`config.mk`:
```
export PLATFORM = asap7
export DESIGN_NAME = alu_seq
export DESIGN_NICKNAME = d
export VERILOG_FILES = /design/src/rtl/alu_seq.sv
export SDC_FILE = /design/constraint.sdc
export NUM_CORES = 1
export LEC_CHECK = 0
export ABC_AREA = 1
export ABC_CLOCK_PERIOD_IN_PS = 280
export CAP_MARGIN = 15
export CORE_MARGIN = 1
export CORE_UTILIZATION = 65
export CORNER = BC
export CTS_CLUSTER_SIZE = 30
export DETAILED_ROUTE_END_ITERATION = 8
export DONT_BUFFER_PORTS = 1
export PLACE_DENSITY_LB_ADDON = 0.3
export REMOVE_ABC_BUFFERS = 1
export SKIP_LAST_GASP = 1
export SYNTH_ARGS = -nofsm -noshare
export SYNTH_HDL_FRONTEND = slang
export SYNTH_SLANG_ARGS = --single-unit
```
`constraint.sdc`:
```
# times in ps, capacitances in fF
create_clock -name clk -period 280 [get_ports clk]
set_input_delay 42 -clock clk [delete_from_list [all_inputs] [get_ports clk]]
set_output_delay 42 -clock clk [all_outputs]
set_load 10 [all_outputs]
```
`src/rtl/alu_seq.sv`:
```
// alu_seq: clocked, parametrised ALU with two valid/ready handshakes.
//   Operands and opcode are taken over in_valid/in_ready. The result and flags
//   are returned over out_valid/out_ready.
//   Single-cycle ops: add, sub, and, or, xor, shl (logical), sra (arithmetic).
//   Build option ALU_MUL_EN: when defined, opcode 101 is an iterative shift-add
//   multiply. It takes N cycles in the MUL state and returns the low N bits of
//   the signed product.
//   When ALU_MUL_EN is undefined, opcode 101 is a single-cycle op that returns
//   0 with overflow set.
//   Flags and dOut change only on entry to DONE. They hold their last value otherwise.
module alu_seq #(
   parameter int N = 16
) (
   input  logic                clk,
   input  logic                rst_n,
   input  logic                in_valid,
   output logic                in_ready,
   input  logic [2:0]          control,
   input  logic signed [N-1:0] a,
   input  logic signed [N-1:0] b,
   output logic                out_valid,
   input  logic                out_ready,
   output logic signed [N-1:0] dOut,
   output logic                overflow,
   output logic                zero,
   output logic                negative,
   output logic                busy
);

   localparam int CNT_W = $clog2(N) + 1;
   localparam int SH_W  = CNT_W - 1;

   localparam logic [2:0] OP_ADD = 3'b000;
   localparam logic [2:0] OP_SUB = 3'b001;
   localparam logic [2:0] OP_AND = 3'b010;
   localparam logic [2:0] OP_OR  = 3'b011;
   localparam logic [2:0] OP_XOR = 3'b100;
   localparam logic [2:0] OP_MUL = 3'b101;
   localparam logic [2:0] OP_SHL = 3'b110;
   localparam logic [2:0] OP_SRA = 3'b111;

`ifdef ALU_MUL_EN
   typedef enum logic [1:0] {S_IDLE = 2'd0, S_MUL = 2'd1, S_DONE = 2'd2} state_e;
`else
   typedef enum logic [1:0] {S_IDLE = 2'd0, S_DONE = 2'd2} state_e;
`endif

   state_e              state_q, state_d;
   logic signed [N-1:0] sum, diff, alu_res, res_d;
   logic [SH_W-1:0]     shamt;
   logic                alu_ovf, ovf_d, load_res;

   assign sum   = a + b;
   assign diff  = a - b;
   assign shamt = b[SH_W-1:0];

   // Single-cycle result and overflow for the op presented at the input.
   // NOTE: every signal written in always_comb gets a default first so no latch is inferred.
   always_comb begin
      alu_res = '0;
      alu_ovf = 1'b0;
      case (control)
         OP_ADD: begin
            alu_res = sum;
            alu_ovf = (a[N-1] == b[N-1]) && (sum[N-1] != a[N-1]);
         end
         OP_SUB: begin
            alu_res = diff;
            alu_ovf = (a[N-1] != b[N-1]) && (diff[N-1] != a[N-1]);
         end
         OP_AND: alu_res = a & b;
         OP_OR:  alu_res = a | b;
         OP_XOR: alu_res = a ^ b;
         OP_MUL: alu_ovf = 1'b1;   // single-cycle form: result 0, overflow flagged
         OP_SHL: alu_res = a << shamt;
         OP_SRA: alu_res = a >>> shamt;
      endcase
   end

`ifdef ALU_MUL_EN
   logic [N-1:0]     abs_a, abs_b, mplier;
   logic [2*N-1:0]   mcand, acc, acc_nxt, prod;
   logic             sign, mul_ovf, mul_start;
   logic [CNT_W-1:0] cnt;

   // The most negative operand has magnitude 2^(N-1). That value is still
   // exact when read as N-bit unsigned.
   assign abs_a     = a[N-1] ? -a : a;
   assign abs_b     = b[N-1] ? -b : b;
   assign acc_nxt   = mplier[0] ? acc + mcand : acc;
   assign prod      = sign ? -acc_nxt : acc_nxt;
   assign mul_ovf   = prod[2*N-1:N] != {N{prod[N-1]}};
   assign mul_start = (state_q == S_IDLE) && in_valid && (control == OP_MUL);

   // Shift-add multiplier: load magnitudes on accept, then do one partial product per MUL cycle.
   always_ff @(posedge clk or negedge rst_n) begin
      if (!rst_n) begin
         mcand  <= '0;
         mplier <= '0;
         acc    <= '0;
         sign   <= 1'b0;
         cnt    <= '0;
      end else if (mul_start) begin
         mcand  <= {{N{1'b0}}, abs_a};
         mplier <= abs_b;
         acc    <= '0;
         sign   <= a[N-1] ^ b[N-1];
         cnt    <= CNT_W'(N);
      end else if (state_q == S_MUL) begin
         acc    <= acc_nxt;
         mcand  <= mcand << 1;
         mplier <= mplier >> 1;
         cnt    <= cnt - 1'b1;
      end
   end
`endif

   // Next state, plus selection of the result to capture on entry to DONE.
   always_comb begin
      state_d  = state_q;
      load_res = 1'b0;
      res_d    = alu_res;
      ovf_d    = alu_ovf;
      case (state_q)
         S_IDLE: begin
            if (in_valid) begin
`ifdef ALU_MUL_EN
               if (control == OP_MUL) begin
                  state_d = S_MUL;
               end else begin
                  state_d  = S_DONE;
                  load_res = 1'b1;
               end
`else
               state_d  = S_DONE;
               load_res = 1'b1;
`endif
            end
         end
`ifdef ALU_MUL_EN
         S_MUL: begin
            if (cnt == CNT_W'(1)) begin
               state_d  = S_DONE;
               load_res = 1'b1;
               res_d    = prod[N-1:0];
               ovf_d    = mul_ovf;
            end
         end
`endif
         S_DONE: begin
            if (out_ready) state_d = S_IDLE;
         end
         default: state_d = S_IDLE;
      endcase
   end

   // State register.
   // NOTE: sequential state uses non-blocking assignments so every flop samples pre-edge values.
   always_ff @(posedge clk or negedge rst_n) begin
      if (!rst_n) state_q <= S_IDLE;
      else        state_q <= state_d;
   end

   // Result and flag registers, updated only on the transition into DONE.
   always_ff @(posedge clk or negedge rst_n) begin
      if (!rst_n) begin
         dOut     <= '0;
         overflow <= 1'b0;
         zero     <= 1'b0;
         negative <= 1'b0;
      end else if (load_res) begin
         dOut     <= res_d;
         overflow <= ovf_d;
         zero     <= (res_d == '0);
         negative <= res_d[N-1];
      end
   end

   assign in_ready  = (state_q == S_IDLE);
   assign out_valid = (state_q == S_DONE);
   assign busy      = (state_q != S_IDLE);

endmodule

```
==> results of run 1 <==
-- cell usage after synthesis (all sizes together), types with 11 or more instances --
cell type | count | share of area (%)
NAND2 | 135 | 14
NOR2 | 123 | 13
INV | 115 | 6.2
OAI21 | 108 | 15
AOI21 | 92 | 13
AO21 | 52 | 5.4
AND2 | 42 | 4.4
BUF | 40 | 4.3
OA21 | 22 | 2.6
DFFASRHQN | 19 | 8.5
XOR2 | 14 | 2.6
NAND3 | 13 | 2.4
AND3 | 12 | 1.2
XNOR2 | 11 | 2.1
-- where the power goes --
part	switching, mW	leakage [nW]	internal (mW)
sequential	0.00793	2.12	0.115
combinational	0.380	48.5	0.181
clock	0.0295	0.272	0.0303
total	0.418	50.9	0.327
-- sequential cells by signal, summed over array words and instances, names as in the netlist --
register	count
dOut	16
overflow	1
state_q	1
zero	1
-- layout make-up --
class	instances	area share, %
multi-input combinational	659	79.6
sequential	19	8.32
inverter	115	6.10
tap	84	2.83
timing repair buffer	16	1.72
tie	19	0.960
clock buffer	4	0.438
-- per-stage QoR --
stage                     hold slack [ps]  setup slack, ps  power [mW]
after floorplan                      25.1            -52.7       0.638
after global placement               25.4             11.8       0.677
after detailed placement             25.5             7.35       0.683
after CTS                            7.66             46.1       0.744
after global routing                 7.72             34.9       0.770
final                                8.35             36.0       0.744
-- worst max-delay path, stage by stage --
cell,delay [ps]
INVx2,39
BUFx6f,28
OAI21x1,17
OR2x2,23
AOI21x1,12
NOR2x1,12
NAND3x1,18
AOI21x1,10
NAND2x1,13
NOR2x1,11
NAND3x1,12
OAI21x1,7
-- worst paths after layout --
kind / startpoint / slack (ps) / end
min: out_ready / 8 / state_q[1]$_DFFE_PN0P_
min reg2reg: dOut[2]$_DFFE_PN0P_ / 40 / dOut[2]$_DFFE_PN0P_
min in group asynchronous: rst_n / 9 / dOut[14]$_DFFE_PN0P_
max: b[1] / 36 / zero$_DFFE_PN0P_
max in group asynchronous: rst_n / 259 / dOut[1]$_DFFE_PN0P_
max reg2reg: state_q[1]$_DFFE_PN0P_ / 84 / zero$_DFFE_PN0P_
-- logic make-up after synthesis --
logic type	Yosys count	share of synthesized area, %
AO/OA/AOI/OAI	290	38.3
other	1	0.0514
XOR/XNOR	25	4.71
AND/OR/NAND/NOR	340	37.2
adder cells (fa/ha/maj)	4	0.788
flip-flops	19	8.46
buffers and inverters	155	10.5
-- layer usage --
| metal | up-vias | track usage (%) | share of wire [%] |
|---|---|---|---|
| M7 | - | 0 | 0 |
| M6 | 0 | 0 | 0 |
| M5 | 0 | 2.32 | 2.8 |
| M4 | 41 | 1.97 | 13 |
| M3 | 477 | 28.5 | 52 |
| M2 | 3656 | 29.5 | 33 |
| M1 | 2667 | - | - |
==> flow_summary.toml, run 1 <==
[detailed_routing]
vias = 6841
dr_wl_m3_um = 984
first_pass_iters = 4
via_per_inst = 7.47
route.detailed.drc = 0
drtIter0Drc = 116
wl_m4_um = 238
ant_nets = 0
wl_per_cell_um = 2.07
route.layer.m2.wl_um = 618
wirelength_um = 1900

[timing]
fin_setup_tns_ps = 0
slew_headroom_pct = 58.5
slew_viol_final = 0
worstMarginPinSlew_ps = 133
period_minus_slack_ps = 244
rsz0062_at_grt = "false"
min_period_over_period_pct = 87.1
finalHoldViolations = 0
skew_ps = 1.71
finalSetupViolCount = 0
max_freq_mhz = 4100

[clock_tree]
cts_buffers = 3
cts_tree = "built"
path_clk_slew_ps = 15
clock_latency_ps = 38
htree_num_levels = 1
cts_buffer_depth = 2
cts_root_buffer = "BUFx4"
hold_buffers = 2
cts.repair.resized = 0
numClockSinks = 19
postCtsSetupRepairBufs = 0

[grt]
grt_pass1_wl_um = 3040
overflow = 0
grt_pass1_vias = 6102
grt_max_degree = 38
grtUsageTotal_pct = 13.0

[placement]
hpwl_um = 1670
dp_cells = 910
place_area_um2 = 86.0
finalWeightedCongestion = 0.630
io_buffers = 0

[yosys]
syn_area_per_cell_um2 = 0.102
synth_warnings = 1
synth-seq-cells = 19
ys.flop_type = "DFFASRHQNx1"
syn_inst = 834
syn-cell-area_um2 = 85.1
synth_cell_types = 39
ys_seq_area_share_pct = 8.46
synth-async-reset-ratio_pct = 100

[power_and_ir_drop]
leakage_nw = 50.9
power_density_nw_per_um2 = 8600
peakVddDrop_v = 0.00286

[layout]
final_cell_count_no_fill = 916
finish.utilization_pct = 67.0
n_fill_cell = 714
final_cell_mix = "133 x NAND2x1, 120 x NOR2x1, 108 x OAI21x1"
drive_above_1_share_pct = 16.1
final_nets = 874
design_area_um2 = 86.6
area_growth_pct = 1.71
multi_input_comb_area_um2 = 68.9
final_common_cell = "NAND2x1"
antenna_cells = 0
seqCellArea_um2 = 7.20

[setup_path]
cp_max_fo = 37
endpoint_kind = "register"
path_class = "in -> reg"
cp.required_ps = 314
r2r_cells = 12
arrival_ps = 278
critPathLaunchType = "input port"

[floorplan]
top_level_ports = 61
die-width_um = 13.4
fp.dieArea_um2 = 181
fp.coreArea_um2 = 129
die_y_um = 13.4
start_util_pct = 65.9
fp-row-count = 42

[hold_path]
holdPathStages = 2
min_path_type = "in -> reg"

[run]
maxCapViolations = 0

[run_status]
status = "finished, final reports clean"
No activity file was read; power rests on OpenSTA's default activity.
==> inputs of run 2 (changes only) <==
--- a/config.mk
+++ b/config.mk
@@ -7,13 +7,15 @@
 export LEC_CHECK = 0
 export ABC_AREA = 1
 export ABC_CLOCK_PERIOD_IN_PS = 280
+export BUFFER_PORTS_ARGS = -buffer_cell BUFx2_ASAP7_75t_R
 export CAP_MARGIN = 15
+export CELL_PAD_IN_SITES_DETAIL_PLACEMENT = 0
+export CELL_PAD_IN_SITES_GLOBAL_PLACEMENT = 1
 export CORE_MARGIN = 1
-export CORE_UTILIZATION = 65
+export CORE_UTILIZATION = 47
 export CORNER = BC
 export CTS_CLUSTER_SIZE = 30
 export DETAILED_ROUTE_END_ITERATION = 8
-export DONT_BUFFER_PORTS = 1
 export PLACE_DENSITY_LB_ADDON = 0.3
 export REMOVE_ABC_BUFFERS = 1
 export SKIP_LAST_GASP = 1
==> run 2 against run 1 <==
Net effect:
- design area up 8.7%
- worst setup slack better by 8.2 ps
- via count up 2.2%
- sequential cell count unchanged
- global-route usage down 2.3 points
- register-to-register slack worse by 12 ps
- combinational power up 16%
- critical path type unchanged
- largest cell class unchanged
- largest power group unchanged
==> flow_summary.toml, run 2 (synthesized netlist as in run 1, its figures left out) <==
[grt]
grt_pass1_vias = 6433
overflow = 0
grt_pass1_wl_um = 3280
grtUsageTotal_pct = 10.6
grt_max_degree = 30

[clock_tree]
cts_buffers = 3
clock_latency_ps = 38
htree_num_levels = 1
numClockSinks = 19
postCtsSetupRepairBufs = 0
cts_buffer_depth = 2
cts_root_buffer = "BUFx4"
cts.repair.resized = 0
cts_tree = "built"
hold_buffers = 0
path_clk_slew_ps = 15

[power_and_ir_drop]
internal_power_mw = 0.369
pwr-share-comb_pct = 77.8
p_seq_share_pct = 14.9
leakage_nw = 56.0
power_density_nw_per_um2 = 8870
p_switching_mw = 0.466
peakVddDrop_v = 0.00249
clkPwrFrac_pct = 7.3
p_sw_share_pct = 55.8

[setup_path]
reg2reg_to = "zero$_DFFE_PN0P_"
critPathLaunchType = "input port"
cp.required_ps = 305
r2r_start = "state_q[1]$_DFFE_PN0P_"
rrSetupSlack_ps = 72
endpoint_kind = "register"
path_class = "in -> reg"
cp_max_fo = 4
r2r_cells = 12
arrival_ps = 261

[timing]
period_minus_slack_ps = 236
finalHoldViolations = 0
fin_setup_tns_ps = 0
slew_headroom_pct = 76.7
slew_viol_final = 0
max_freq_mhz = 4240
skew_ps = 1.54
hold_ws_ps = 7.78
worstMarginPinSlew_ps = 74.5
rsz0062_at_grt = "false"
min_period_over_period_pct = 84.2
worst_slack_ps = 44.2
finalSetupViolCount = 0

[detailed_routing]
via_per_inst = 6.85
wl_per_cell_um = 2.02
route.layer.m2.wl_um = 819
first_pass_iters = 4
vias = 6990
ant_nets = 0
route.detailed.drc = 0
drtIter0Drc = 54
dr_wl_m3_um = 1020
highest_layer = "M5"
wirelength_um = 2060
wl_m4_um = 172

[placement]
io_buffers = 60
hpwl_um = 1840
preCtsSetupSlack_ps = 6.11
dp_cells = 1016
finalWeightedCongestion = 0.604
place_area_um2 = 93.7

[hold_path]
worstHoldStart = "out_ready"
min_path_type = "in -> reg"
holdPathStages = 2
hold_end = "state_q[1]$_DFFE_PN0P_"

[floorplan]
fp-row-count = 49
top_level_ports = 61
fp.coreArea_um2 = 177
die-width_um = 15.5
die_y_um = 15.5
start_util_pct = 48.0
fp.dieArea_um2 = 239

[layout]
multi_input_comb_area_um2 = 68.9
final_common_cell = "NAND2x1"
drive_above_1_share_pct = 24.3
top_register = "dOut"
n_fill_cell = 1127
final_cell_count_no_fill = 1020
antenna_cells = 0
final_cell_mix = "133 x NAND2x1, 120 x NOR2x1, 108 x OAI21x1"
area_growth_pct = 10.6
largest_reg_flops = 16
design_area_um2 = 94.1
seqCellArea_um2 = 7.20
final_nets = 964

[run]
maxCapViolations = 0

[run_status]
status = "finished, final reports clean"
==> run 2: cell count changes in the layout (fill, tap and decap cells not counted) <==
| cell | before | now |
|---|---|---|
| BUFx2 | 3 | 61 |
| BUFx3 | 12 | 42 |
| BUFx6f | 2 | 4 |
==> run 2: how the worst max path moves through the flow <==
stage	startpoint	endpoint	slack [ps]	cells past startpoint
detailed placement	b[0]	zero$_DFFE_PN0P_	6	16
global placement	b[0]	zero$_DFFE_PN0P_	8	16
global route	b[0]	zero$_DFFE_PN0P_	33	16
floorplan	b[2]	dOut[15]$_DFFE_PN0P_	-53	12
CTS	b[0]	zero$_DFFE_PN0P_	46	16
finish	b[0]	zero$_DFFE_PN0P_	44	16
==> run 2: layout make-up <==
type	count	area share (%)
Multi-Input combinational cell	659	73.2
Timing Repair Buffer	106	9.17
Sequential cell	19	7.65
Inverter	115	5.61
Tap cell	98	3.04
Tie cell	19	0.883
Clock buffer	4	0.403
==> run 2: per-stage QoR <==
stage                     power (mW)  utilization, %
after CTS                      0.838            53.1
after global placement         0.775            52.9
after global routing           0.868            53.1
final                          0.834            53.1
after detailed placement       0.777            52.9
after floorplan                0.638               -
==> run 2: layer usage <==
metal	GRT usage, %	vias to the layer above
M7	0	-
M6	0	0
M5	1.71	0
M4	1.22	34
M3	21.9	295
M2	26.3	3814
M1	-	2847
==> run 2: power groups by stage <==
stage	Clock (mW)	Combinational (mW)	Sequential (mW)
after global placement	0	0.649	0.126
final	0.0612	0.649	0.124
after global routing	0.0653	0.678	0.125
after CTS	0.0622	0.651	0.124
after detailed placement	0	0.650	0.127
after floorplan	0	0.510	0.129
==> run 2: critical path: stages <==
cell and delay, ps:
BUFx2 17, NAND2x1 12, INVx1 12, FAx1 25
INVx1 16, NAND2x1 14, AOI21x1 11, NAND2x1 11
NAND2x1 12, AO21x1 21, OR2x2 18, NAND2x1 8
NAND2x1 10, NOR2x1 10, NAND3x1 9, OAI21x1 10
==> inputs of run 3 (changes only) <==
--- a/config.mk
+++ b/config.mk
@@ -6,13 +6,13 @@
 export NUM_CORES = 1
 export LEC_CHECK = 0
 export ABC_AREA = 1
-export ABC_CLOCK_PERIOD_IN_PS = 280
+export ABC_CLOCK_PERIOD_IN_PS = 195
 export BUFFER_PORTS_ARGS = -buffer_cell BUFx2_ASAP7_75t_R
 export CAP_MARGIN = 15
 export CELL_PAD_IN_SITES_DETAIL_PLACEMENT = 0
 export CELL_PAD_IN_SITES_GLOBAL_PLACEMENT = 1
 export CORE_MARGIN = 1
-export CORE_UTILIZATION = 47
+export CORE_UTILIZATION = 42
 export CORNER = BC
 export CTS_CLUSTER_SIZE = 30
 export DETAILED_ROUTE_END_ITERATION = 8
==> constraint.sdc (replaced) <==
# times in ps, capacitances in fF
create_clock -name clk -period 195 [get_ports clk]
set_input_delay 29.25 -clock clk [delete_from_list [all_inputs] [get_ports clk]]
set_output_delay 29.25 -clock clk [all_outputs]
set_load 10 [all_outputs]
==> run 3 against run 2 <==
Net effect:
- critical endpoint unchanged
- sequential share of layout area down 1.4 points
- die area up 10%
- critical path depth unchanged
- the run now ends with negative setup slack unresolved
- power up 67%
- combinational power up 74%
- sequential cell count unchanged
- highest routed layer unchanged
- final cell count up 20%
- register-to-register slack worse by 78 ps
- design area up 23%
==> flow_summary.toml, run 3 (synthesized netlist as in run 1, its figures left out) <==
[detailed_routing]
via_per_inst = 6.35
route.layer.m2.wl_um = 882
dr_wl_m3_um = 1160
drtIter0Drc = 100
route.detailed.drc = 0
wl_per_cell_um = 1.84
wl_m4_um = 163
ant_nets = 0
wirelength_um = 2240
vias = 7754
first_pass_iters = 3

[placement]
io_buffers = 60
finalWeightedCongestion = 0.587
hpwl_um = 2010
dp_cells = 1195
preCtsSetupSlack_ps = -66.0
place_area_um2 = 110

[clock_tree]
path_clk_slew_ps = 15
cts_tree = "built"
numClockSinks = 19
clock_latency_ps = 38
htree_num_levels = 1
cts_root_buffer = "BUFx4"
cts_buffer_depth = 2
cts_buffers = 3

[timing]
slew_headroom_pct = 81.6
rsz0062_at_grt = "true"
fin_setup_tns_ps = -19.4
max_freq_mhz = 4890
skew_ps = 1.26
hold_ws_ps = 7.03
finalSetupViolCount = 4
worstMarginPinSlew_ps = 58.8
slew_viol_final = 0
period_minus_slack_ps = 205
finalHoldViolations = 0
min_period_over_period_pct = 105
worst_slack_ps = -9.55

[run]
maxCapViolations = 0

[setup_path]
crit_start = "b[0]"
path_class = "in -> reg"
arrival_ps = 229
r2r_start = "state_q[1]$_DFFE_PN0P_"
reg2reg_to = "zero$_DFFE_PN0P_"
cp_max_fo = 4
critPathLaunchType = "input port"
rrSetupSlack_ps = -6
endpoint_kind = "register"
r2r_cells = 12
cp.required_ps = 220

[grt]
grt_max_degree = 29
grt_pass1_wl_um = 3510
grt_pass1_vias = 7250
overflow = 0
grtUsageTotal_pct = 10.4

[hold_path]
min_path_type = "in -> async"

[layout]
final_common_cell = "BUFx3"
design_area_um2 = 115
area_growth_pct = 35.5
n_fill_cell = 1227
final_nets = 1159
final_cell_count_no_fill = 1221
finish.utilization_pct = 57.8
antenna_cells = 0
top_register = "dOut"
multi_input_comb_area_um2 = 70.1
largest_reg_flops = 16
seqCellArea_um2 = 7.20
drive_above_1_share_pct = 40.0
final_cell_mix = "208 x BUFx3, 120 x NAND2x1, 114 x NOR2x1"

[floorplan]
fp.dieArea_um2 = 264
start_util_pct = 42.7
top_level_ports = 61
fp.coreArea_um2 = 199
die-width_um = 16.2
fp-row-count = 52
die_y_um = 16.2

[power_and_ir_drop]
power_mw = 1.40
peakVddDrop_v = 0.00559
leakage_nw = 74.9
power_density_nw_per_um2 = 12100

[run_status]
status = "complete, but fails checks"
violations = "negative setup slack"
==> run 3: changes by cell type in the layout (fill, tap and decap cells not counted), moves of 2 or more <==
cell and change:
BUFx12f +2, BUFx2 -12, BUFx3 +166, BUFx4f +9, BUFx6f +28, INVx1 -8, INVx2 +8, NAND2x1 -13
NAND2x2 +13, NOR2x1 -6, NOR2x2 +6
==> run 3: worst max-delay path: stages <==
cell and delay (ps):
BUFx12f 11, NAND2x2 10, INVx2 8, FAx1 22
INVx1 14, NAND2x1 13, AOI21x1 11, NAND2x1 11
NAND2x1 12, AO21x1 20, OR2x2 18, NAND2x1 8
NAND2x1 10, NOR2x1 10, NAND3x1 9, OAI21x1 9
==> run 3: area by class of cell <==
| class | count | share of cell area [%] |
|---|---|---|
| inverters | 115 | 4.68 |
| well taps | 104 | 2.63 |
| repair buffers | 301 | 24.7 |
| clock buffers | 4 | 0.329 |
| multi-input cells | 659 | 60.7 |
| flip-flops and latches | 19 | 6.25 |
| tie cells | 19 | 0.721 |
==> run 3: worst max path at each step <==
stage / end / slack, ps
final: zero$_DFFE_PN0P_ / -10
after global routing: zero$_DFFE_PN0P_ / -18
after CTS: zero$_DFFE_PN0P_ / -6
after detailed placement: zero$_DFFE_PN0P_ / -66
after global placement: zero$_DFFE_PN0P_ / -63
after floorplan: dOut[15]$_DFFE_PN0P_ / -125
==> run 3: what timing repair did <==
item | CTS | global route
pin swaps | 40 | 36
hold endpoints to repair | 20 | 0
endpoints found under the setup margin | 11 | 9
cloned | 0 | 1
setup buffers | 11 | 9
gates resized for setup | 35 | 36
hold buffers | 2 | 0
==> run 3: layer usage <==
metal / up-vias / track usage, % / share of wire (%)
M2: 4167 / 24.4 / 39
M6: 0 / 0 / 0
M5: 0 / 1.41 / 1.5
M4: 29 / 0.986 / 7.3
M3: 321 / 22.7 / 52
M7: - / 0 / 0
M1: 3237 / - / -
==> run 3: power by group <==
part | total (mW) | internal [mW] | switching [mW]
Sequential | 0.177 | 0.166 | 0.0113
Clock | 0.0861 | 0.0435 | 0.0426
Combinational | 1.13 | 0.475 | 0.659
Total | 1.40 | 0.684 | 0.713
